File: src/rtl/sd_spi_responder_if.sv
// sd_spi_responder_if: SPI pin bundle between the SoC master and the SD card model
interface sd_spi_responder_if;
  logic spi_clk;
  logic spi_cs;
  logic spi_mosi;
  logic spi_miso;
  logic card_ready;
  logic [5:0] last_cmd;
  modport master(output spi_clk, spi_cs, spi_mosi, input spi_miso, card_ready, last_cmd);
  modport slave(input spi_clk, spi_cs, spi_mosi, output spi_miso, card_ready, last_cmd);
endinterface

File: src/rtl/sd_spi_responder.sv
// sd_spi_responder: SD-card SPI-mode model answering CMD0/8/55/ACMD41/17 with deterministic data
module sd_spi_responder #(
  parameter int RESP_DELAY = 1,
  parameter int INIT_POLLS = 2,
  parameter int READ_DELAY = 4,
  parameter int BLOCK_BYTES = 512
) (
  input logic CLK,
  input logic RESET,
  sd_spi_responder_if.slave bus
);
  typedef enum logic [3:0] {RX_WAIT, CMD, FILL, R1, R7, RDWAIT, TOKEN, DATA, CRC} state_t;
  localparam logic [15:0] RD = 16'(RESP_DELAY);
  localparam logic [15:0] RDL = 16'(READ_DELAY);
  localparam logic [15:0] BB = 16'(BLOCK_BYTES - 1);
  localparam logic [7:0] NP = 8'(INIT_POLLS);
  state_t state, state_n;
  logic [1:0] sck_s, cs_s, mosi_s;
  logic sck_d, miso, ready, app;
  logic [2:0] bit_cnt;
  logic [7:0] rx_shift, tx_shift, out_byte, r1, r1_n, rx_byte, polls, arg;
  logic [15:0] cnt;
  logic [5:0] idx, last;
  logic cs, rise, fall, byte_done, cmd_done, acmd41;
  assign cs = cs_s[1];
  assign rise = sck_s[1] & ~sck_d;
  assign fall = ~sck_s[1] & sck_d;
  assign byte_done = rise & ~cs & (bit_cnt == 3'd7);
  assign rx_byte = {rx_shift[6:0], mosi_s[1]};
  assign cmd_done = byte_done && state == CMD && cnt == 16'd5;
  assign acmd41 = idx == 6'd41 && app;
  assign r1_n = idx == 6'd0 ? 8'h01 :
                (idx == 6'd8 || idx == 6'd55) ? {7'b0, ~ready} :
                acmd41 ? {7'b0, polls < NP} :
                idx == 6'd17 ? (ready ? 8'h00 : 8'h05) :
                (ready ? 8'h04 : 8'h05);
  assign bus.spi_miso = miso;
  assign bus.card_ready = ready;
  assign bus.last_cmd = last;
  always_ff @(posedge CLK or posedge RESET)
    if (RESET) state <= RX_WAIT;
    else state <= state_n;
  always_comb begin
    state_n = state;
    out_byte = 8'hFF;
    case (state)
      R1: out_byte = r1;
      R7: out_byte = cnt == 16'd3 ? arg : cnt == 16'd2 ? 8'h01 : 8'h00;
      TOKEN: out_byte = 8'hFE;
      DATA: out_byte = arg + cnt[7:0];
      CRC: out_byte = 8'h00;
      default: out_byte = 8'hFF;
    endcase
    if (cs) state_n = RX_WAIT;
    else if (byte_done)
      case (state)
        RX_WAIT: state_n = rx_byte[7:6] == 2'b01 ? CMD : RX_WAIT;
        CMD: state_n = cnt != 16'd5 ? CMD : RESP_DELAY == 0 ? R1 : FILL;
        FILL: state_n = cnt == 16'd1 ? R1 : FILL;
        R1: state_n = idx == 6'd8 ? R7 : (idx == 6'd17 && r1 == 8'h00) ? (READ_DELAY == 0 ? TOKEN : RDWAIT) : RX_WAIT;
        R7: state_n = cnt == 16'd3 ? RX_WAIT : R7;
        RDWAIT: state_n = cnt == 16'd1 ? TOKEN : RDWAIT;
        TOKEN: state_n = DATA;
        DATA: state_n = cnt == BB ? CRC : DATA;
        CRC: state_n = cnt == 16'd1 ? RX_WAIT : CRC;
        default: state_n = RX_WAIT;
      endcase
  end
  // Shifter: MISO changes on SCK falling edges, a new byte is loaded when bit_cnt is 0
  always_ff @(posedge CLK or posedge RESET)
    if (RESET) begin
      sck_s <= 2'b00;
      cs_s <= 2'b11;
      mosi_s <= 2'b00;
      sck_d <= 1'b0;
      bit_cnt <= 3'd0;
      rx_shift <= 8'h00;
      tx_shift <= 8'hFF;
      miso <= 1'b1;
    end else begin
      sck_s <= {sck_s[0], bus.spi_clk};
      cs_s <= {cs_s[0], bus.spi_cs};
      mosi_s <= {mosi_s[0], bus.spi_mosi};
      sck_d <= sck_s[1];
      if (cs) begin
        bit_cnt <= 3'd0;
        tx_shift <= 8'hFF;
        miso <= 1'b1;
      end else begin
        if (rise) begin
          rx_shift <= rx_byte;
          bit_cnt <= bit_cnt + 3'd1;
        end
        if (fall) begin
          tx_shift <= bit_cnt == 3'd0 ? out_byte : {tx_shift[6:0], 1'b1};
          miso <= bit_cnt == 3'd0 ? out_byte[7] : tx_shift[6];
        end
      end
    end
  // cnt is reloaded on every state change; FILL/RDWAIT count down, the rest count up
  always_ff @(posedge CLK or posedge RESET)
    if (RESET) begin
      cnt <= 16'd0;
      arg <= 8'h00;
      idx <= 6'd0;
      r1 <= 8'hFF;
      last <= 6'd0;
      ready <= 1'b0;
      polls <= 8'h00;
      app <= 1'b0;
    end else if (byte_done) begin
      if (state_n != state)
        cnt <= state_n == CMD ? 16'd1 : state_n == FILL ? RD : state_n == RDWAIT ? RDL : 16'd0;
      else
        cnt <= (state == FILL || state == RDWAIT) ? cnt - 16'd1 : cnt + 16'd1;
      if (state == RX_WAIT) idx <= rx_byte[5:0];
      if (state == CMD && cnt == 16'd4) arg <= rx_byte;
      if (cmd_done) begin
        r1 <= r1_n;
        last <= idx;
        app <= idx == 6'd55;
        if (idx == 6'd0) begin
          ready <= 1'b0;
          polls <= 8'h00;
        end else if (acmd41) begin
          if (polls < NP) polls <= polls + 8'h01;
          else ready <= 1'b1;
        end
      end
    end
endmodule

File: src/flat_wrapper.sv
// flat-port wrapper written by rule: the top's interface ports become plain ports
module sd_spi_responder_flat 
#(
  parameter int RESP_DELAY = 1,
  parameter int INIT_POLLS = 2,
  parameter int READ_DELAY = 4,
  parameter int BLOCK_BYTES = 512
)
  (CLK, RESET, bus_spi_clk, bus_spi_cs, bus_spi_mosi, bus_spi_miso, bus_card_ready, bus_last_cmd);
  sd_spi_responder_if bus_i ();
  input logic CLK;
  input logic RESET;
  input wire logic [$bits(bus_i.spi_clk)-1:0] bus_spi_clk;
  input wire logic [$bits(bus_i.spi_cs)-1:0] bus_spi_cs;
  input wire logic [$bits(bus_i.spi_mosi)-1:0] bus_spi_mosi;
  output wire logic [$bits(bus_i.spi_miso)-1:0] bus_spi_miso;
  output wire logic [$bits(bus_i.card_ready)-1:0] bus_card_ready;
  output wire logic [$bits(bus_i.last_cmd)-1:0] bus_last_cmd;
  assign bus_i.spi_clk = bus_spi_clk;
  assign bus_i.spi_cs = bus_spi_cs;
  assign bus_i.spi_mosi = bus_spi_mosi;
  assign bus_spi_miso = bus_i.spi_miso;
  assign bus_card_ready = bus_i.card_ready;
  assign bus_last_cmd = bus_i.last_cmd;
  sd_spi_responder #(.RESP_DELAY(RESP_DELAY), .INIT_POLLS(INIT_POLLS), .READ_DELAY(READ_DELAY), .BLOCK_BYTES(BLOCK_BYTES)) u_core (.CLK(CLK), .RESET(RESET), .bus(bus_i));
endmodule
File: config.mk
export PLATFORM = asap7
export DESIGN_NAME = sd_spi_responder_flat
export DESIGN_NICKNAME = d
export VERILOG_FILES = /design/src/rtl/sd_spi_responder_if.sv /design/src/rtl/sd_spi_responder.sv /design/src/flat_wrapper.sv
export SDC_FILE = /design/constraint.sdc
export NUM_CORES = 1
export LEC_CHECK = 0
export BUFFER_PORTS_ARGS = -buffer_cell BUFx2_ASAP7_75t_R
export CORE_MARGIN = 0.5
export CORE_UTILIZATION = 57
export CORNER = BC
export CTS_CLUSTER_SIZE = 24
export DETAILED_ROUTE_END_ITERATION = 7
export PLACE_DENSITY_LB_ADDON = 0.3
export RECOVER_POWER = 100
export SLEW_MARGIN = 20
export SYNTH_ARGS = -nofsm -noshare
export SYNTH_HDL_FRONTEND = slang
export SYNTH_SLANG_ARGS = --single-unit
File: constraint.sdc
# times in ps, capacitances in fF
create_clock -name CLK -period 380 [get_ports CLK]
set_clock_uncertainty 15 [all_clocks]
set_input_delay 114 -clock CLK [delete_from_list [all_inputs] [get_ports CLK]]
set_output_delay 114 -clock CLK [all_outputs]
set_load 10 [all_outputs]
Word-level counts from Yosys, hierarchy flattened --
Index checks and enable logic that the tools add are counted. W data, S select, Z words.
Cells by class: muxes and demuxes 40, equal/unequal tests 26, shift operators 0, bitwise gates (word level) 8, reductions and logical operators 21, multipliers 0, $lt $le $gt $ge 1, divide/modulo/power cells 0, $add $sub $neg 5
Operator list (count):
- $mux W16 | 4
- $mux W8 | 8
- $pmux W8 S5 | 1
- $pmux W4 S9 | 1
- $eq A16 B2 Y1 const B | 2
- $eq A16 B3 Y1 const B | 2
- $mux W7 | 3
- $eq A4 B3 Y1 const B | 5
- $mux W4 | 5
- $mux W3 | 6
- $add A16 B1 Y16 const B | 1
- $eq A16 B1 Y1 const B | 1
- $eq A16 B9 Y1 const B | 1
- $ne A16 B3 Y1 const B | 1
- $sub A16 B1 Y16 const B | 1
- $eq A4 B2 Y1 const B | 3
- $eq A6 B6 Y1 const B | 2
- $mux W1 | 10
- $add A8 B1 Y8 const B | 1
- $add A8 B8 Y8 | 1
- $eq A4 B1 Y1 const B | 2
- $logic_not A8 Y1 | 1
- $lt A8 B2 Y1 const B | 1
- $reduce_and A2 Y1 | 4
- other kinds (18) | 34
Word-level totals: flip-flop bits (word level) 83, bits in read-only memories 0, logic and storage cells 118, output and inout bits 8, bits of input ports 5, memory bits (writable) 0, bits in latches 0, memories 0

Depth between registers and ports, before layout --
Gate-level depths: netlist of run 1.
word-level depth 12, mapped depth 13, mapped depth without buffers 11

Worst setup path after synthesis of run 1 --
OpenSTA, ideal clock, no wires.
path type flip-flop to flip-flop, from reg u_core.cnt[1], to reg u_core.tx_shift[6], stages on the path, launching flop included 13, required time 349.6 ps, period minus slack after synthesis 312.7 ps, setup time 15.4 ps, setup slack 67.3 ps, data arrival time 282.3 ps, path buffers 1, cell sequence DFFASRHQNx1 BUFx2 OA221x2 AO21x1 AOI21x1 FAx1 MAJx2 MAJx2 XOR2x2 AND3x1 INVx1 AO32x1 AOI22x1
Between the ends: longest elaborated chain between the ends 6, elaborated cells between the ends (all ways) 7, classes of those cells add/sub (1); eq/ne (1); mux (5)
RTL lines:
- start, declared | RTL line sd_spi_responder.sv:22 | logic [15:0] cnt;
- start signal, assigned | RTL line sd_spi_responder.sv:113 | cnt <= state_n == CMD ? 16'd1 : state_n == FILL ? RD : state_n == RDWAIT ? RDL : 16'd0;
- start signal, assigned | RTL line sd_spi_responder.sv:115 | cnt <= (state == FILL || state == RDWAIT) ? cnt - 16'd1 : cnt + 16'd1;
- parallel branches: the longest is 2 deep, another holds $add A8 B8 Y8
- $pmux W8 S5 (*) | RTL line sd_spi_responder.sv:46 | case (state)
- $mux W7 (*) | RTL line sd_spi_responder.sv:95 | tx_shift <= bit_cnt == 3'd0 ? out_byte : {tx_shift[6:0], 1'b1};
- $mux W7 (*) | RTL line sd_spi_responder.sv:94 | if (fall) begin
- $mux W7 (*) | RTL line sd_spi_responder.sv:85 | if (cs) begin
- end signal, assigned | RTL line sd_spi_responder.sv:95
- end, declared | RTL line sd_spi_responder.sv:21 | logic [7:0] rx_shift, tx_shift, out_byte, r1, r1_n, rx_byte, polls, arg;
Mark *: on every way between the ends. The select of a mux whose other input is x is not followed. A chain may end at the register's enable or synchronous reset.

Worst setup path after layout of run 1 --
from reg u_core.sck_d, to reg u_core.cnt[15]
Between the ends: longest elaborated chain between the ends 9, elaborated cells between the ends (all ways) 10, classes of those cells eq/ne (2); mux (4); bitwise (4)
RTL lines:
- start, declared | RTL line sd_spi_responder.sv:19 | logic sck_d, miso, ready, app;
- start signal, assigned | RTL line sd_spi_responder.sv:84 | sck_d <= sck_s[1];
- $not A1 Y1 (*) | RTL line sd_spi_responder.sv:26 | assign rise = sck_s[1] & ~sck_d;
- $and A1 B1 Y1 (*) | RTL line sd_spi_responder.sv:26
- $and A1 B1 Y1 (*) (2 in series) | RTL line sd_spi_responder.sv:28 | assign byte_done = rise & ~cs & (bit_cnt == 3'd7);
- $mux W4 | RTL line sd_spi_responder.sv:55 | else if (byte_done)
- $mux W4 | RTL line sd_spi_responder.sv:54 | if (cs) state_n = RX_WAIT;
- $eq A4 B1 Y1 | RTL line sd_spi_responder.sv:113
- $mux W16 | RTL line sd_spi_responder.sv:113
- $mux W16 | RTL line sd_spi_responder.sv:112 | if (state_n != state)
Mark *: on every way between the ends. The rest lies on a longest branch, timed or not.

==> flow_summary_export.csv, run 1 <==
group,metric,value,unit
finish,area_growth,9.81,%
pwr,power_leakage,44.7,nW
floorplanning,initial_utilization,57.7,%
pwr,peakVddDrop,2960,uV
global_route,global_route_wire_length_before_repair,2200,um
sta,totalNegativeSetupSlack,0,ps
cts,cts_tree,"done",
yosys,largest_cells_by_area_after_synthesis,"DFFASRHQNx1, OA21x2, AOI21x1",
global_route,first_global_vias,4482,
setup_path,crit_path_max_fanout,15,
routing,via_per_inst,7.47,
yosys,synth.yosys.seq_area_share,39.9,%
setup_path,critical_path.cell_chain,"INVx1, OR3x1, OR2x2, BUFx2, OR4x1, OA21x2, OR2x2, AND5x2, NOR2x2, NOR2x2",
cts,cts_hold_repair.buffers,0,
cts,cts.htree.levels,3,
placed_design,port_buffers,12,
floorplanning,die_w,12.4,um
floorplanning,design.die.area,154,um^2
routing,antenna_violating_nets_post_route,0,
sta,timing.final.max_slew_violations,0,
setup_path,timing.critical_path.slowest_stage_cell,"DFFASRHQNx1",
setup_path,crit_path_max_incr_delay,47,ps
pwr,power_density,5680,mW/mm^2
sta,setup_viol,0,
placed_design,gp_congestion,0.573,
cts,clock_sinks,78,
setup_path,worstReg2RegEnd,"u_core.cnt[15]",
cts,clock_latency,49,ps
setup_path,crit_path_max_delay_family,"simple AND/OR/NAND/NOR gates",
sta,hold_violations_final,0,
finish,n_antenna_cell,0,
floorplanning,die-height,12.4,um
sta,setup_repair_after_global_routing_missed_its_margin,"no",
yosys,synthMostInstantiatedCell,"DFFASRHQNx1",
finish,drive_gt1_share,29.0,%
global_route,global_route.usage.total,11.4,%
cts,clock_tree.buffer_depth,2,
sta,maxClockFrequency,2770,MHz
sta,worst-slew-pin-transition,118,ps
routing,route.final.wire_length,1360,um
yosys,synth_seq_cells,78,
yosys,postSynth.asyncResetShare,100,%
min_path,hold_class,"flop to flop",
yosys,synthesis.instances,526,
finish,filler_cell_count,672,
finish,ff_latch_area,29.6,um^2
setup_path,timing.rr.start,"u_core.sck_d",
cts,post-cts-setup-buffers,0,
setup_path,crit_buf_inv,2,
yosys,synthTopCellsByCount,"DFFASRHQNx1, INVx1, AND3x1, OA21x2, AND2x2",
yosys,synthesis.area,74.1,um^2
setup_path,cp-end-kind,"flop",
global_route,grt_start_max_net_pins,23,
yosys,synth.distinct_cells,40,
yosys,top_reg_cell_synth,"DFFASRHQNx1",
setup_path,critPathArrivalTime,388,ps
routing,drt_pre_antenna_iters,4,
pwr,totalPowerFinal,0.000462,W
setup_path,timing.critical_path.required,407,ps
setup_path,regToRegSetupSlack,19,ps
floorplanning,fp.coreArea,129,um^2
setup_path,reg2reg_depth,10,
cts,clock-root-buffer,"BUFx4",
yosys,synth_area_per_cell,0.141,um^2
finish,multi_input_area,39.1,um^2
cts,cts_buffers,9,
yosys,netlist.area_leader.share,39.9,%
yosys,yosys_warnings,1,
sta,slew-limit-headroom,63.2,%
setup_path,crit_cells,10,
sta,fin_crit,361,ps
run,maxCapViolCount,0,
floorplanning,num_io_pins,13,
cts,clk_transition_reported_paths,19,ps
finish,final_net_count,619,
placed_design,place.detailed.hpwl,1030,um
setup_path,setup.worst_path.end,"u_core.cnt[15]",
global_route,grt.overflow.total,0,
routing,route.detailed.wl_per_inst,1.95,um
setup_path,critPathLaunch,"u_core.sck_d",
routing,vias,5234,
status,outcome,"finished, final reports clean",
floorplanning,fp-row-count,42,
finish,final_design_area_no_fill,81.4,um^2
routing,detail_route.drc_violations,0,
placed_design,placed_area,79.7,um^2
setup_path,worstSetupStartpointType,"flop",
yosys,post-synth-top-area-cell,"DFFASRHQNx1",
routing,initialDrtViolationCount,162,
setup_path,worst-setup-path-type,"flop to flop",
sta,final.period_utilization,94.9,%
cts,cts-resized-gates,0,
[registers in the layout, summed over array words and instances (netlist names), 3 cells and up]
signal	cells
u_core.bit_cnt	3
u_core.tx_shift	7
u_core.r1	3
u_core.cnt	16
u_core.arg	8
u_core.idx	6
u_core.state	4
u_core.bus.last_cmd	6
u_core.rx_shift	7
u_core.polls	8
[where the power goes]
group | switching, W | internal (W) | leakage, nW
clock | 0.000125 | 0.0000876 | 1.40
sequential | 0.0000126 | 0.000204 | 8.31
combinational | 0.0000232 | 0.00000923 | 35.0
total | 0.000161 | 0.000301 | 44.7
[layout make-up]
cell class | instances | area share, %
Sequential cell | 78 | 36.3
Tie cell | 78 | 4.19
Timing Repair Buffer | 33 | 3.17
Clock buffer | 10 | 1.41
Multi-Input combinational cell | 360 | 48.1
Inverter | 52 | 2.79
Tap cell | 84 | 3.01
Clock inverter | 6 | 1.02
[through the flow]
step	util (%)	cells	hold slack, ps	worst slack (ps)
3_5_place_dp	62.0	685	16.4	36.9
6_report	63.3	701	14.1	19.3
3_3_place_gp	62.0	685	16.5	40.2
4_1_cts	63.5	701	15.0	33.0
5_1_grt	63.3	701	16.5	11.7
2_1_floorplan	-	603	15.8	32.2
[layer usage]
layer  vias up  routed length, um  GRT usage, %
M3         347                687          22.4
M6           0                  3             0
M5           2                 21          2.91
M2        2933                519          28.8
M1        1925                  -             -
M4          27                132          2.16
M7           -                  0             0
[placed cells by master, fill, tap and decap left out, types with 3 or more instances in the layout]
cell / n
AOI211x1: 5
NAND2x1: 29
OR3x1: 14
BUFx3: 12
OR2x2: 10
NOR3x1: 4
OR5x1: 3
OA21x2: 36
NOR2x1: 19
BUFx2: 21
AO21x1: 22
INVx1: 52
OAI21x1: 3
XOR2x2: 10
TIEHIx1: 78
AND5x2: 3
OR4x1: 18
BUFx4: 9
AOI21x1: 29
AND5x1: 10
INVx5: 4
AND4x1: 14
DFFASRHQNx1: 78
XNOR2x2: 9
NAND3x1: 4
OA211x2: 8
AOI22x1: 5
AO21x2: 5
AO221x1: 3
NOR2x2: 10
AND3x1: 36
AO32x1: 7
MAJx2: 5
AND2x2: 33
[worst reg2reg max path, stage delays in order, from the launching register on]
cell and delay (ps):
DFFASRHQNx1 47, INVx1 16, OR3x1 46, OR2x2 30
BUFx2 34, OR4x1 33, OA21x2 22, OR2x2 19
AND5x2 30, NOR2x2 44, NOR2x2 20
[worst min-delay path by stage]
stage | depth (start not counted) | from | endpoint
4_1_cts | 1 | u_core.cs_s[0] | u_core.cs_s[1]
2_1_floorplan | 1 | u_core.cs_s[0] | u_core.cs_s[1]
5_1_grt | 1 | u_core.sck_s[0] | u_core.sck_s[1]
6_report | 1 | u_core.cs_s[0] | u_core.cs_s[1]
3_5_place_dp | 1 | u_core.mosi_s[0] | u_core.mosi_s[1]
3_3_place_gp | 1 | u_core.mosi_s[0] | u_core.mosi_s[1]
[cell families after synthesis]
group / count (synthesis) / synth area share [%]
simple gates: 207 / 28.0
other cells: 1 / 0.0590
flops: 78 / 39.9
buf+inv: 87 / 7.24
xor+xnor: 20 / 4.35
fa+ha+maj: 7 / 1.44
compound gates: 126 / 19.1
No activity file was read; power rests on OpenSTA's default activity.
==> run 2: changes to the inputs <==
--- a/config.mk
+++ b/config.mk
@@ -12,7 +12,6 @@
 export CTS_CLUSTER_SIZE = 24
 export DETAILED_ROUTE_END_ITERATION = 7
 export PLACE_DENSITY_LB_ADDON = 0.3
-export RECOVER_POWER = 100
 export SLEW_MARGIN = 20
 export SYNTH_ARGS = -nofsm -noshare
 export SYNTH_HDL_FRONTEND = slang
==> run 2 against run 1 <==
Against the previous run:
- sequential power hardly changed
- register-to-register slack better by 7 ps
- final area is 0.29% higher
- utilization is 0.18 points higher
- fmax is 1.9% higher
- sequential share of layout area is 0.10 points lower
- critical path depth is 1 lower
- first-iteration DRC count is 20% lower
- global-route usage stayed put
- flip-flop and latch count stayed put
- critical path type unchanged
==> flow_summary_export.csv, run 2 (synthesis results as in run 1) <==
group,metric,value,unit
status,outcome,"finished, final reports clean",
min_path,hold-path-cell-count,1,
finish,area_growth,10.1,%
routing,topRoutingLayerUsed,"M5",
sta,totalNegativeSetupSlack,0,ps
placed_design,dpl.cell_count,685,
sta,worst-slew-pin-transition,83.9,ps
global_route,grt.overflow.total,0,
routing,routed-wl-m4,131,um
pwr,pwr-share-clk,46.1,%
pwr,power_density,5670,mW/mm^2
sta,hold_violations_final,0,
pwr,power_leakage,45.2,nW
setup_path,timing.critical_path.required,400,ps
min_path,hold_class,"flop to flop",
cts,clock-root-buffer,"BUFx4",
placed_design,gp_congestion,0.573,
finish,layout.cells.non_filler,701,
cts,clock_latency,49,ps
cts,cts_tree,"done",
finish,final_cell_mix,"DFFASRHQNx1, TIEHIx1, INVx1",
sta,timing.final.max_slew_violations,0,
floorplanning,design.die.area,154,um^2
routing,route.final.wire_length,1360,um
routing,m3RoutedLength,683,um
routing,detail_route.wirelength.m2,523,um
global_route,grt_start_max_net_pins,23,
cts,post-cts-setup-buffers,0,
finish,max_flop_register,"u_core.cnt",
sta,slew-limit-headroom,73.8,%
global_route,first_global_vias,4482,
global_route,global_route_wire_length_before_repair,2200,um
routing,detail_route.drc_violations,0,
cts,clk_transition_reported_paths,21,ps
cts,cts_hold_repair.buffers,0,
cts,cts_buffers,9,
routing,initialDrtViolationCount,129,
pwr,sequential_fraction_of_design_power,46.8,%
setup_path,cp-end-kind,"flop",
floorplanning,initial_utilization,57.7,%
cts,clock_sinks,78,
sta,final.period_utilization,93.1,%
pwr,share_comb_of_total_power,7.1,%
sta,maxClockFrequency,2830,MHz
sta,setup_repair_after_global_routing_missed_its_margin,"no",
pwr,p_switching,0.000162,W
placed_design,port_buffers,12,
finish,largest_register_ffs,16,
setup_path,crit_path_max_fanout,12,
finish,n_antenna_cell,0,
finish,final_net_count,619,
floorplanning,die_w,12.4,um
run,maxCapViolCount,0,
floorplanning,die-height,12.4,um
finish,drive_gt1_share,29.5,%
pwr,peakVddDrop,2990,uV
placed_design,place.detailed.hpwl,1030,um
routing,drt_pre_antenna_iters,4,
setup_path,critPathArrivalTime,374,ps
pwr,power_switching_share,34.9,%
floorplanning,num_io_pins,13,
finish,largestRegisters,"u_core.cnt: 16 flops, u_core.arg: 8 flops, u_core.polls: 8 flops",
cts,cts.htree.levels,3,
setup_path,worst-setup-path-type,"flop to flop",
sta,setup_viol,0,
sta,fin_crit,354,ps
setup_path,worstSetupStartpointType,"flop",
finish,filler_cell_count,662,
cts,clock_tree.buffer_depth,2,
routing,route.detailed.wl_per_inst,1.94,um
setup_path,reg2reg_depth,9,
floorplanning,fp.coreArea,129,um^2
routing,antenna_violating_nets_post_route,0,
routing,vias,5145,
global_route,global_route.usage.total,11.4,%
pwr,power_report.internal_total,0.000301,W
routing,via_per_inst,7.34,
floorplanning,fp-row-count,42,
cts,cts-resized-gates,0,
==> run 2: cell count changes in the layout (fill, tap and decap cells not counted) <==
cell	change
INVx2	+2
AND4x2	+1
BUFx3	+8
AND4x1	-1
BUFx6f	+1
INVx1	-2
BUFx2	-9
==> run 2: path summary, 6_finish.rpt <==
path                                startpoint               to  slack [ps]
worst min register to register  u_core.cs_s[0]   u_core.cs_s[1]          14
max in group asynchronous                RESET     u_core.r1[0]         217
worst max-delay path             u_core.cnt[4]   u_core.cnt[15]          26
min in group asynchronous                RESET  u_core.polls[3]          61
worst min-delay path            u_core.cs_s[0]   u_core.cs_s[1]          14
worst max register to register   u_core.cnt[4]   u_core.cnt[15]          26
==> run 2: layer usage <==
| layer | vias to the layer above | track usage [%] |
|---|---|---|
| M7 | - | 0 |
| M1 | 1925 | - |
| M4 | 28 | 2.16 |
| M6 | 0 | 0 |
| M2 | 2869 | 28.8 |
| M5 | 0 | 2.91 |
| M3 | 323 | 22.4 |
==> run 2: power groups by stage <==
stage	Combinational, W	Clock [W]	Sequential [W]
3_3_place_gp	0.0000326	0	0.000223
4_1_cts	0.0000330	0.000215	0.000217
5_1_grt	0.0000355	0.000225	0.000217
2_1_floorplan	0.0000281	0	0.000220
6_report	0.0000331	0.000214	0.000217
3_5_place_dp	0.0000330	0	0.000223
==> run 2: final cells by class <==
type / count / area (um^2) / area share, %
tap: 84 / 2.45 / 3.00
timing repair buffer: 33 / 2.77 / 3.39
clock inverter: 6 / 0.831 / 1.02
multi-input combinational: 360 / 39.2 / 48.0
clock buffer: 10 / 1.15 / 1.41
inverter: 52 / 2.30 / 2.82
sequential: 78 / 29.6 / 36.2
tie: 78 / 3.41 / 4.18
==> run 2: worst max-delay path, cell delays in order (launching register included) <==
cell and delay [ps]:
DFFASRHQNx1 64, AND4x2 42, AND3x1 34, AND4x1 27, OR4x1 13, OA21x2 19
XNOR2x1 17, AND5x2 47, NOR2x2 40, NOR2x2 12
==> run 2: through the flow <==
| stage | hold WS [ps] | utilization, % | power (W) | setup WS, ps | instance area (um^2) |
|---|---|---|---|---|---|
| 2_1_floorplan | 15.8 | - | 0.000248 | 32.2 | 77.5 |
| 3_3_place_gp | 16.5 | 62.0 | 0.000255 | 40.2 | 79.7 |
| 3_5_place_dp | 16.4 | 62.0 | 0.000256 | 36.9 | 79.7 |
| 4_1_cts | 15.0 | 63.5 | 0.000465 | 33.0 | 81.6 |
| 5_1_grt | 16.5 | 63.5 | 0.000478 | 19.2 | 81.6 |
| 6_report | 14.0 | 63.5 | 0.000463 | 26.0 | 81.6 |
==> run 3: changes to the inputs <==
--- a/config.mk
+++ b/config.mk
@@ -7,7 +7,7 @@
 export LEC_CHECK = 0
 export BUFFER_PORTS_ARGS = -buffer_cell BUFx2_ASAP7_75t_R
 export CORE_MARGIN = 0.5
-export CORE_UTILIZATION = 57
+export CORE_UTILIZATION = 60
 export CORNER = BC
 export CTS_CLUSTER_SIZE = 24
 export DETAILED_ROUTE_END_ITERATION = 7
==> constraint.sdc (replaced) <==
# times in ps, capacitances in fF
create_clock -name CLK -period 380 [get_ports CLK]
set_clock_uncertainty 15 [all_clocks]
set_input_delay 114 -clock CLK [delete_from_list [all_inputs] [get_ports CLK]]
set_output_delay 114 -clock CLK [all_outputs]
set_load 1 [all_outputs]
==> run 3 against run 2 <==
Against the previous run:
- non-clock buffer count decreased by 3
- cell count down 0.71%
- die area decreased by 4.6%
- worst setup slack worse by 3.2 ps
- count of clock-buffer cells in the layout shrank 1
==> flow_summary_export.csv, run 3 (synthesis results as in run 1) <==
group,metric,value,unit
sta,timing.final.max_slew_violations,0,
sta,final.period_utilization,94.0,%
pwr,power_report.internal_total,0.000284,W
global_route,first_global_vias,4561,
sta,fin_crit,357,ps
placed_design,gp_congestion,0.568,
global_route,grt_start_max_net_pins,27,
floorplanning,num_io_pins,13,
cts,cts_tree,"done",
cts,cts_hold_repair.buffers,0,
floorplanning,die-height,12.1,um
floorplanning,design.die.area,147,um^2
setup_path,worst-setup-path-type,"flop to flop",
finish,layout.cells.non_filler,696,
finish,area_growth,9.46,%
finish,n_antenna_cell,0,
cts,post-cts-setup-buffers,0,
sta,hold_violations_final,0,
routing,via_per_inst,7.41,
pwr,peakVddDrop,3710,uV
pwr,power_switching_share,35.9,%
global_route,global_route_wire_length_before_repair,2180,um
floorplanning,fp.coreArea,123,um^2
cts,clock_sinks,78,
cts,cts.htree.levels,3,
global_route,grt.overflow.total,0,
finish,final_util,66.2,%
global_route,global_route.usage.total,11.3,%
finish,final_net_count,616,
finish,drive_gt1_share,29.2,%
placed_design,place.detailed.hpwl,1000,um
sta,totalNegativeSetupSlack,0,ps
finish,final_cell_mix,"DFFASRHQNx1, TIEHIx1, INVx1",
cts,cts_buffers,9,
routing,routed-wl-m4,154,um
run,maxCapViolCount,0,
routing,antenna_violating_nets_post_route,0,
pwr,sequential_fraction_of_design_power,48.8,%
sta,setup_viol,0,
setup_path,timing.critical_path.required,399,ps
floorplanning,initial_utilization,60.5,%
setup_path,critPathArrivalTime,377,ps
floorplanning,fp-row-count,41,
sta,slew-limit-headroom,70.0,%
routing,detail_route.wirelength.m2,488,um
cts,clock-root-buffer,"BUFx4",
routing,vias,5158,
min_path,hold_class,"flop to flop",
placed_design,port_buffers,12,
pwr,power_density,5460,mW/mm^2
pwr,power_leakage,44.5,nW
sta,maxClockFrequency,2800,MHz
routing,route.final.wire_length,1320,um
cts,clock_latency,49,ps
cts,clock_tree.buffer_depth,2,
floorplanning,die_w,12.1,um
routing,detail_route.drc_violations,0,
cts,clk_transition_reported_paths,20,ps
routing,route.detailed.wl_per_inst,1.90,um
setup_path,worstSetupStartpointType,"flop",
pwr,share_comb_of_total_power,7.5,%
routing,drt_pre_antenna_iters,4,
pwr,pwr-share-clk,43.8,%
finish,largestRegisters,"u_core.cnt: 16 flops, u_core.arg: 8 flops, u_core.polls: 8 flops",
pwr,p_switching,0.000159,W
finish,largest_register_ffs,16,
sta,setup_repair_after_global_routing_missed_its_margin,"no",
cts,cts-resized-gates,0,
setup_path,cp-end-kind,"flop",
finish,max_flop_register,"u_core.cnt",
status,outcome,"finished, final reports clean",
sta,worst-slew-pin-transition,96.1,ps
placed_design,dpl.cell_count,680,
routing,m3RoutedLength,652,um
setup_path,crit_path_max_fanout,14,
routing,initialDrtViolationCount,120,
==> run 3: cell types whose count changed in the layout (fill, tap and decap cells not counted), sizes merged <==
| cell | previous run | this run |
|---|---|---|
| BUF | 43 | 39 |
| INV | 57 | 58 |
==> run 3: metal layers <==
| metal | up-vias | share of wire [%] | GRT usage [%] |
|---|---|---|---|
| M1 | 1919 | - | - |
| M2 | 2835 | 37 | 29.4 |
| M3 | 381 | 49 | 21.3 |
| M4 | 23 | 12 | 2.14 |
| M5 | 0 | 1.8 | 3.01 |
| M6 | 0 | 0 | 0 |
| M7 | - | 0 | 0 |
==> run 3: layout make-up <==
cell class	instances	area [um^2]
inverter	52	2.30
tap	82	2.39
multi-input combinational	360	39.2
sequential	78	29.6
timing repair buffer	30	2.51
clock inverter	7	0.889
clock buffer	9	0.919
tie	78	3.41
fill	643	41.4
==> run 3: path summary, 6_finish.rpt <==
path | from | end | slack [ps] | depth (start not counted)
setup / recovery | u_core.sck_d | u_core.cnt[11] | 23 | 9
hold / removal | u_core.cs_s[0] | u_core.cs_s[1] | 16 | 1
setup reg to reg | u_core.sck_d | u_core.cnt[11] | 23 | 9
hold reg to reg | u_core.cs_s[0] | u_core.cs_s[1] | 16 | 1
max in group asynchronous | RESET | u_core.rx_shift[4] | 194 | 4
min in group asynchronous | RESET | u_core.sck_s[0] | 63 | 2
==> run 3: critical path, cell delays in order (launching register included) <==
cell and delay, ps:
DFFASRHQNx1 50, INVx2 12, OR3x1 45, NOR2x1 47, AND4x1 40, NOR3x1 20, AOI21x1 13, AND5x2 41
NOR2x2 39, NOR2x2 12
==> run 3: stage by stage <==
step,setup WS [ps],power (W),instance area [um^2],hold WS [ps]
3_3_place_gp,36.3,0.000254,79.3,16.1
4_1_cts,27.5,0.000445,81.2,16.2
2_1_floorplan,32.2,0.000248,77.5,15.8
3_5_place_dp,32.2,0.000255,79.3,16.3
5_1_grt,10.1,0.000457,81.2,16.7
6_report,22.8,0.000443,81.2,16.0
==> run 3: power groups by stage <==
| stage | sequential (W) | clock, W | combinational, W |
|---|---|---|---|
| 2_1_floorplan | 0.000220 | 0 | 0.0000281 |
| 3_3_place_gp | 0.000222 | 0 | 0.0000325 |
| 3_5_place_dp | 0.000222 | 0 | 0.0000327 |
| 4_1_cts | 0.000216 | 0.000197 | 0.0000327 |
| 5_1_grt | 0.000217 | 0.000206 | 0.0000351 |
| 6_report | 0.000216 | 0.000194 | 0.0000331 |
